<file path="src/rtl/trap_controller_if.sv">
// ---------------------------------------------------------------------------
// trap_if
//  Bundle of the signals between the CPU core and the machine-mode trap
//  sequencer: boundary/exception/interrupt inputs, current CSR values,
//  the shared CSR write port and the PC redirect.
//  master : CPU side (drives i_*, observes o_*)
//  slave  : trap_controller side (observes i_*, drives o_*)
// ---------------------------------------------------------------------------
interface trap_if #(
    parameter int XLEN   = 32,
    parameter int CSR_AW = 12
);
    logic              i_boundary;
    logic [XLEN-1:0]   i_pc;
    logic              i_exc_illegal;
    logic              i_exc_ebreak;
    logic              i_exc_ecall;
    logic              i_mret;
    logic              i_irq_msip;
    logic              i_irq_mtip;
    logic              i_irq_meip;
    logic [XLEN-1:0]   i_mstatus;
    logic [XLEN-1:0]   i_mie;
    logic [XLEN-1:0]   i_mtvec;
    logic [XLEN-1:0]   i_mepc;

    logic              o_trap_take;
    logic              o_trap_busy;
    logic              o_csr_load;
    logic [CSR_AW-1:0] o_csr_select;
    logic [XLEN-1:0]   o_csr_data;
    logic              o_jump_DV;
    logic [XLEN-1:0]   o_jump_address;
    logic              o_trap_done;

    modport master (
        output i_boundary, i_pc, i_exc_illegal, i_exc_ebreak, i_exc_ecall,
               i_mret, i_irq_msip, i_irq_mtip, i_irq_meip,
               i_mstatus, i_mie, i_mtvec, i_mepc,
        input  o_trap_take, o_trap_busy, o_csr_load, o_csr_select,
               o_csr_data, o_jump_DV, o_jump_address, o_trap_done
    );

    modport slave (
        input  i_boundary, i_pc, i_exc_illegal, i_exc_ebreak, i_exc_ecall,
               i_mret, i_irq_msip, i_irq_mtip, i_irq_meip,
               i_mstatus, i_mie, i_mtvec, i_mepc,
        output o_trap_take, o_trap_busy, o_csr_load, o_csr_select,
               o_csr_data, o_jump_DV, o_jump_address, o_trap_done
    );
endinterface

</file>
<file path="src/rtl/trap_controller.sv">
// ---------------------------------------------------------------------------
// trap_controller
//  Machine-mode trap sequencer. At an instruction boundary it arbitrates
//  exceptions and enabled interrupts, then writes mstatus, mepc and mcause
//  one per cycle over the shared CSR write port and finally redirects the PC
//  to mtvec. MRET is sequenced as an mstatus restore followed by a jump to
//  mepc. The CPU is held (o_trap_busy) while a sequence is in flight.
//
//  Ports
//   i_clk, i_rst_n : clock (rising edge), asynchronous active-low reset
//   bus (slave)    : boundary/exception/interrupt inputs, CSR snapshots,
//                    CSR write port (o_csr_*), redirect (o_jump_*),
//                    o_trap_take (comb), o_trap_busy, o_trap_done
//
//  Build option
//   TRAP_VECTORED_EN : when defined, interrupts with mtvec[1:0]==01 jump to
//                      base + 4*cause; otherwise every trap jumps to base.
// ---------------------------------------------------------------------------
module trap_controller #(
    parameter int XLEN   = 32,
    parameter int CSR_AW = 12
) (
    input  logic   i_clk,
    input  logic   i_rst_n,
    trap_if.slave  bus
);
    localparam logic [CSR_AW-1:0] CSR_MSTATUS = CSR_AW'(12'h300);
    localparam logic [CSR_AW-1:0] CSR_MEPC    = CSR_AW'(12'h341);
    localparam logic [CSR_AW-1:0] CSR_MCAUSE  = CSR_AW'(12'h342);
    localparam int MIE_BIT  = 3;
    localparam int MPIE_BIT = 7;

    typedef enum logic [2:0] {
        IDLE, W_MSTATUS, W_MEPC, W_MCAUSE, R_MSTATUS, JUMP
    } state_t;

    state_t          state;
    logic [XLEN-1:0] pc_q;
    logic [XLEN-1:0] cause_q;
    logic [XLEN-1:0] target_q;

    logic            irq_mei, irq_msi, irq_mti, irq_any, exc_any;
    logic            is_irq;
    logic [3:0]      cause_code;
    logic [XLEN-1:0] mcause_val, trap_mstatus, mret_mstatus, base, trap_target;
    logic            take_trap, take_mret;
    logic            unused_bits;

    always_comb begin
        irq_mei = bus.i_mstatus[MIE_BIT] & bus.i_mie[11] & bus.i_irq_meip;
        irq_msi = bus.i_mstatus[MIE_BIT] & bus.i_mie[3]  & bus.i_irq_msip;
        irq_mti = bus.i_mstatus[MIE_BIT] & bus.i_mie[7]  & bus.i_irq_mtip;
        irq_any = irq_mei | irq_msi | irq_mti;
        exc_any = bus.i_exc_illegal | bus.i_exc_ebreak | bus.i_exc_ecall;

        is_irq     = 1'b0;
        cause_code = 4'd0;
        if (bus.i_exc_illegal)     cause_code = 4'd2;
        else if (bus.i_exc_ebreak) cause_code = 4'd3;
        else if (bus.i_exc_ecall)  cause_code = 4'd11;
        else if (irq_mei) begin is_irq = 1'b1; cause_code = 4'd11; end
        else if (irq_msi) begin is_irq = 1'b1; cause_code = 4'd3;  end
        else if (irq_mti) begin is_irq = 1'b1; cause_code = 4'd7;  end
        mcause_val = {is_irq, {(XLEN-5){1'b0}}, cause_code};

        // Trap entry: stash MIE into MPIE, disable interrupts, stay in M-mode.
        trap_mstatus           = bus.i_mstatus;
        trap_mstatus[MPIE_BIT] = bus.i_mstatus[MIE_BIT];
        trap_mstatus[MIE_BIT]  = 1'b0;
        trap_mstatus[12:11]    = 2'b11;

        // MRET: restore MIE from MPIE, MPIE set, MPP stays M (M-only core).
        mret_mstatus           = bus.i_mstatus;
        mret_mstatus[MIE_BIT]  = bus.i_mstatus[MPIE_BIT];
        mret_mstatus[MPIE_BIT] = 1'b1;
        mret_mstatus[12:11]    = 2'b11;

        base = {bus.i_mtvec[XLEN-1:2], 2'b00};
`ifdef TRAP_VECTORED_EN
        if (is_irq && bus.i_mtvec[1:0] == 2'b01)
            trap_target = base + {{(XLEN-6){1'b0}}, cause_code, 2'b00};
        else
            trap_target = base;
`else
        trap_target = base;
`endif
    end

    // Exceptions beat MRET; MRET beats interrupts (they are re-evaluated at
    // the next boundary once MRET has restored mstatus).
    assign take_trap = (state == IDLE) & bus.i_boundary & (exc_any | (~bus.i_mret & irq_any));
    assign take_mret = (state == IDLE) & bus.i_boundary & ~exc_any & bus.i_mret;

    assign bus.o_trap_take = take_trap | take_mret;
    assign bus.o_trap_busy = (state != IDLE);

`ifdef TRAP_VECTORED_EN
    assign unused_bits = ^{bus.i_pc[1:0], bus.i_mie[31:12], bus.i_mie[10:8],
                           bus.i_mie[6:4], bus.i_mie[2:0]};
`else
    assign unused_bits = ^{bus.i_pc[1:0], bus.i_mie[31:12], bus.i_mie[10:8],
                           bus.i_mie[6:4], bus.i_mie[2:0], bus.i_mtvec[1:0]};
`endif

    // Each state's outputs are registered on entry, so the state name tells
    // what is on the CSR port / redirect during that cycle.
    always_ff @(posedge i_clk or negedge i_rst_n) begin
        if (!i_rst_n) begin
            state              <= IDLE;
            pc_q               <= '0;
            cause_q            <= '0;
            target_q           <= '0;
            bus.o_csr_load     <= 1'b0;
            bus.o_csr_select   <= '0;
            bus.o_csr_data     <= '0;
            bus.o_jump_DV      <= 1'b0;
            bus.o_jump_address <= '0;
            bus.o_trap_done    <= 1'b0;
        end else begin
            bus.o_csr_load     <= 1'b0;
            bus.o_csr_select   <= '0;
            bus.o_csr_data     <= '0;
            bus.o_jump_DV      <= 1'b0;
            bus.o_jump_address <= '0;
            bus.o_trap_done    <= 1'b0;
            case (state)
                IDLE: begin
                    if (take_trap) begin
                        state            <= W_MSTATUS;
                        pc_q             <= {bus.i_pc[XLEN-1:2], 2'b00};
                        cause_q          <= mcause_val;
                        target_q         <= trap_target;
                        bus.o_csr_load   <= 1'b1;
                        bus.o_csr_select <= CSR_MSTATUS;
                        bus.o_csr_data   <= trap_mstatus;
                    end else if (take_mret) begin
                        state            <= R_MSTATUS;
                        target_q         <= bus.i_mepc;
                        bus.o_csr_load   <= 1'b1;
                        bus.o_csr_select <= CSR_MSTATUS;
                        bus.o_csr_data   <= mret_mstatus;
                    end
                end
                W_MSTATUS: begin
                    state            <= W_MEPC;
                    bus.o_csr_load   <= 1'b1;
                    bus.o_csr_select <= CSR_MEPC;
                    bus.o_csr_data   <= pc_q;
                end
                W_MEPC: begin
                    state            <= W_MCAUSE;
                    bus.o_csr_load   <= 1'b1;
                    bus.o_csr_select <= CSR_MCAUSE;
                    bus.o_csr_data   <= cause_q;
                end
                W_MCAUSE, R_MSTATUS: begin
                    state              <= JUMP;
                    bus.o_jump_DV      <= 1'b1;
                    bus.o_trap_done    <= 1'b1;
                    bus.o_jump_address <= target_q;
                end
                JUMP:    state <= IDLE;
                default: state <= IDLE;
            endcase
        end
    end
endmodule

</file>
<file path="src/flat_wrapper.sv">
// flat-port wrapper written by rule: the top's interface ports become plain ports
module trap_controller_flat 
#(
    parameter int XLEN   = 32,
    parameter int CSR_AW = 12
)
  (i_clk, i_rst_n, bus_i_boundary, bus_i_pc, bus_i_exc_illegal, bus_i_exc_ebreak, bus_i_exc_ecall, bus_i_mret, bus_i_irq_msip, bus_i_irq_mtip, bus_i_irq_meip, bus_i_mstatus, bus_i_mie, bus_i_mtvec, bus_i_mepc, bus_o_trap_take, bus_o_trap_busy, bus_o_csr_load, bus_o_csr_select, bus_o_csr_data, bus_o_jump_DV, bus_o_jump_address, bus_o_trap_done);
  trap_if #(.XLEN(XLEN), .CSR_AW(CSR_AW)) bus_i ();
  input  logic i_clk;
  input  logic i_rst_n;
  input wire logic [$bits(bus_i.i_boundary)-1:0] bus_i_boundary;
  input wire logic [$bits(bus_i.i_pc)-1:0] bus_i_pc;
  input wire logic [$bits(bus_i.i_exc_illegal)-1:0] bus_i_exc_illegal;
  input wire logic [$bits(bus_i.i_exc_ebreak)-1:0] bus_i_exc_ebreak;
  input wire logic [$bits(bus_i.i_exc_ecall)-1:0] bus_i_exc_ecall;
  input wire logic [$bits(bus_i.i_mret)-1:0] bus_i_mret;
  input wire logic [$bits(bus_i.i_irq_msip)-1:0] bus_i_irq_msip;
  input wire logic [$bits(bus_i.i_irq_mtip)-1:0] bus_i_irq_mtip;
  input wire logic [$bits(bus_i.i_irq_meip)-1:0] bus_i_irq_meip;
  input wire logic [$bits(bus_i.i_mstatus)-1:0] bus_i_mstatus;
  input wire logic [$bits(bus_i.i_mie)-1:0] bus_i_mie;
  input wire logic [$bits(bus_i.i_mtvec)-1:0] bus_i_mtvec;
  input wire logic [$bits(bus_i.i_mepc)-1:0] bus_i_mepc;
  output wire logic [$bits(bus_i.o_trap_take)-1:0] bus_o_trap_take;
  output wire logic [$bits(bus_i.o_trap_busy)-1:0] bus_o_trap_busy;
  output wire logic [$bits(bus_i.o_csr_load)-1:0] bus_o_csr_load;
  output wire logic [$bits(bus_i.o_csr_select)-1:0] bus_o_csr_select;
  output wire logic [$bits(bus_i.o_csr_data)-1:0] bus_o_csr_data;
  output wire logic [$bits(bus_i.o_jump_DV)-1:0] bus_o_jump_DV;
  output wire logic [$bits(bus_i.o_jump_address)-1:0] bus_o_jump_address;
  output wire logic [$bits(bus_i.o_trap_done)-1:0] bus_o_trap_done;
  assign bus_i.i_boundary = bus_i_boundary;
  assign bus_i.i_pc = bus_i_pc;
  assign bus_i.i_exc_illegal = bus_i_exc_illegal;
  assign bus_i.i_exc_ebreak = bus_i_exc_ebreak;
  assign bus_i.i_exc_ecall = bus_i_exc_ecall;
  assign bus_i.i_mret = bus_i_mret;
  assign bus_i.i_irq_msip = bus_i_irq_msip;
  assign bus_i.i_irq_mtip = bus_i_irq_mtip;
  assign bus_i.i_irq_meip = bus_i_irq_meip;
  assign bus_i.i_mstatus = bus_i_mstatus;
  assign bus_i.i_mie = bus_i_mie;
  assign bus_i.i_mtvec = bus_i_mtvec;
  assign bus_i.i_mepc = bus_i_mepc;
  assign bus_o_trap_take = bus_i.o_trap_take;
  assign bus_o_trap_busy = bus_i.o_trap_busy;
  assign bus_o_csr_load = bus_i.o_csr_load;
  assign bus_o_csr_select = bus_i.o_csr_select;
  assign bus_o_csr_data = bus_i.o_csr_data;
  assign bus_o_jump_DV = bus_i.o_jump_DV;
  assign bus_o_jump_address = bus_i.o_jump_address;
  assign bus_o_trap_done = bus_i.o_trap_done;
  trap_controller #(.XLEN(XLEN), .CSR_AW(CSR_AW)) u_core (.i_clk(i_clk), .i_rst_n(i_rst_n), .bus(bus_i));
endmodule
</file>
<file path="config.mk">
export PLATFORM = ihp-sg13g2
export DESIGN_NAME = trap_controller_flat
export DESIGN_NICKNAME = d
export VERILOG_FILES = /design/src/rtl/trap_controller_if.sv /design/src/rtl/trap_controller.sv /design/src/flat_wrapper.sv
export SDC_FILE = /design/constraint.sdc
export NUM_CORES = 1
export LEC_CHECK = 0
export ABC_CLOCK_PERIOD_IN_PS = 1550
export BUFFER_PORTS_ARGS = -buffer_cell sg13g2_buf_2
export CORE_AREA = 20 20 156 172
export DETAILED_ROUTE_END_ITERATION = 8
export DIE_AREA = 0 0 176 192
export PLACE_DENSITY_LB_ADDON = 0.08
export SYNTH_ARGS = -nofsm -noshare
export SYNTH_HDL_FRONTEND = slang
export SYNTH_SLANG_ARGS = --single-unit
</file>
<file path="constraint.sdc">
create_clock -name i_clk -period 1.55 [get_ports i_clk]
set_input_delay 0 -clock i_clk [delete_from_list [all_inputs] [get_ports i_clk]]
set_output_delay 0 -clock i_clk [all_outputs]
set_load 0.03 [all_outputs]
</file>
==> flow_metrics.env <==
export IMPL_setup_viol=0
export IMPL_syn_cell_area_mm2=0.0105
export IMPL_antenna_found_initial=0
export IMPL_htree_num_levels=5
export IMPL_tightest_slew_ns=0.374
export IMPL_syn_inst=444
export IMPL_drt_drc_violations_left=0
export IMPL_path_class="register to register"
export IMPL_cp_end_kind="register"
export IMPL_clock_latency_ns=0.37
export IMPL_dp_slack_ns=0.227
export IMPL_placementRows=39
export IMPL_insertedDiodeCount=0
export IMPL_ir_drop_mv=21.6
export IMPL_fin_ws_ns=0.0341
export IMPL_period_needed_ns=1.52
export IMPL_dp_final_hpwl_mm=17.6
export IMPL_seq_area_frac_synth_pct=64.9
export IMPL_drtAntennaViolNets=0
export IMPL_synth_flop_cell="dfrbpq_1"
export IMPL_clock_fmax_mhz=660
export IMPL_critPathMaxStageDelay_ns=0.38
export IMPL_critPathSlowestCell="dlygate4sd3_1"
export IMPL_clkTransAtPathRegs_ns=0.03
export IMPL_first_global_vias=5174
export IMPL_synth_most_common_cell="dfrbpq_1"
export IMPL_critPathBufInv=2
export IMPL_grt_pass1_wl_mm=38.9
export IMPL_status="finished with violations"
export IMPL_grt_max_degree=17
export IMPL_critPathArrivalTime_ns=1.76
export IMPL_overflow=0
export IMPL_hold_viol=0
export IMPL_drt_pass1_iterations=4
export IMPL_timing_final_crit_share_pct=97.8
export IMPL_routed_via_density=5.46
export IMPL_start_util_pct=52.4
export IMPL_cap_violations=0
export IMPL_tritoncts="built"
export IMPL_netlist_top_cells_area="dfrbpq_1 (65%), mux2_1 (16%), nor2b_1 (2.9%)"
export IMPL_wl_mm=26.3
export IMPL_postCtsSetupBuffers=0
export IMPL_ff2ff_setup_slack_ns=0.03
export IMPL_cts_buffer_depth=3
export IMPL_port_buffers=208
export IMPL_ys_warn_count=1
export IMPL_synth_top_cell_area_share_pct=64.9
export IMPL_p_leak_uw=0.430
export IMPL_avgSynthCellArea_um2=23.6
export IMPL_synth_common_cells="dfrbpq_1 (139), mux2_1 (94), inv_1 (35)"
export IMPL_die_w_um=176
export IMPL_fin_skew_ns=0.00558
export IMPL_areaGrowthSynthToFinish_pct=54.3
export IMPL_ys_types=27
export IMPL_crit_family="buffers and inverters"
export IMPL_numCtsBuffers=49
export IMPL_nets=1040
export IMPL_critPathLaunchType="register"
export IMPL_vias=4800
export IMPL_grt_usage_pct=10.4
export IMPL_power_density_mw_per_mm2=961
export IMPL_hp_class="input pin to register"
export IMPL_crit_required_ns=1.80
export IMPL_nWellTaps=0
export IMPL_numClockSinks=139
export IMPL_violations="max-fanout violations"
export IMPL_finalMaxSlewViolations=0
export IMPL_crit_chain="nor3_2 > nand2_1 > a21o_2 > buf_4 > mux2_1 > dlygate4sd3_1"
export IMPL_die_h_um=192
export IMPL_final_setup_tns_ns=0
export IMPL_core_area_mm2=0.0200
export IMPL_drive_gt1_share_pct=31.6
export IMPL_drtIter0Drc=252
export IMPL_slew_headroom_pct=85.1
export IMPL_ios=251
export IMPL_routedWlPerCell_um=29.9
export IMPL_synth_seq_cells=139
export IMPL_drv_fanout=1
export IMPL_dieArea_mm2=0.0338
export IMPL_yosysTopAreaCell="dfrbpq_1"
export IMPL_root_buffer="buf_8"
export IMPL_path_max_fanout=8
export IMPL_gp_congestion=0.611
==> routing by layer <==
layer,GRT usage [%],routed length [um]
Metal4,0.190,357
Metal2,27.2,14600
Metal5,0,0
Metal3,15.8,11300
==> report_power, final <==
group	switching (uW)	total, uW	internal (uW)
registers	429	7430	7010
clock network	1290	4370	3080
logic	1870	3730	1860
==> per-stage QoR <==
| stage | instance area, um^2 | std cells | hold slack [ns] | util, % | total power (uW) |
|---|---|---|---|---|---|
| 2_1_floorplan | 10500 | 450 | 0.0970 | - | 9780 |
| 3_3_place_gp | 12400 | 685 | 0.178 | 61.9 | 10800 |
| 3_5_place_dp | 12400 | 685 | 0.179 | 61.9 | 10900 |
| 4_1_cts | 16200 | 879 | 0.0434 | 80.7 | 15500 |
| 5_1_grt | 16200 | 879 | 0.0989 | 80.8 | 16100 |
| 6_report | 16200 | 879 | 0.0640 | 80.8 | 15500 |
==> kinds of logic after synthesis <==
family / count (synthesis) / synth area share, %
AO/OA/AOI/OAI: 47 / 4.31
other: 1 / 0.0692
multiplexers: 94 / 16.3
buffers and inverters: 69 / 6.66
AND/OR/NAND/NOR: 94 / 7.75
flip-flops: 139 / 64.9
==> flip-flops by register name, summed over array words and instances (netlist names) <==
register                   count
u_core.bus.o_csr_data         32
u_core.bus.o_jump_address     32
u_core.target_q               32
u_core.pc_q                   30
u_core.cause_q                 5
u_core.bus.o_csr_select        4
u_core.state                   3
u_core.bus.o_trap_done         1
==> cell usage in the layout (no fill, tap or decap), types with 16 or more instances in the layout <==
cell           netlist  layout
buf_1               19      43
buf_16               4      16
buf_2                3     222
buf_8                5      35
dfrbpq_1           139     139
dlygate4sd3_1        0     134
inv_1               35      46
mux2_1              94      94
nand2_1             34      34
nor2b_1             34      34
o21ai_1             33      33
==> final cells by class <==
| cell class | instances | area [um^2] |
|---|---|---|
| clock buffer | 49 | 1500 |
| multi-input combinational | 235 | 2970 |
| sequential | 139 | 6810 |
| tie | 7 | 50.8 |
| inverter | 35 | 191 |
| timing repair buffer | 403 | 4590 |
| fill | 654 | 3850 |
| clock inverter | 11 | 59.9 |
==> tightest hold or removal path, stage by stage <==
cell and delay (ns):
buf_2 0.07, nand2b_1 0.09, nor3_1 0.06, a22oi_1 0.09
o21ai_1 0.08
==> final timing paths <==
path | endpoint | depth (start not counted) | from
max in group asynchronous | u_core.bus.o_jump_address[28]$_DFF_PN0_ | 5 | i_rst_n
setup reg to reg | u_core.target_q[16]$_DFFE_PN0P_ | 6 | u_core.state[1]$_DFFE_PN0P_
hold reg to reg | u_core.bus.o_jump_address[26]$_DFF_PN0_ | 1 | u_core.target_q[26]$_DFFE_PN0P_
hold / removal | u_core.cause_q[2]$_DFFE_PN0P_ | 5 | bus_i_mret
setup / recovery | u_core.target_q[16]$_DFFE_PN0P_ | 6 | u_core.state[1]$_DFFE_PN0P_
min in group asynchronous | u_core.bus.o_jump_address[5]$_DFF_PN0_ | 3 | i_rst_n
==> repair_timing <==
item / CTS / global route
setup endpoints to repair: 0 / 2
hold endpoints to repair: 98 / 0
gates resized for setup: 0 / 6
hold buffers: 134 / 0
Note: power is estimated with default switching activity, not from simulation.
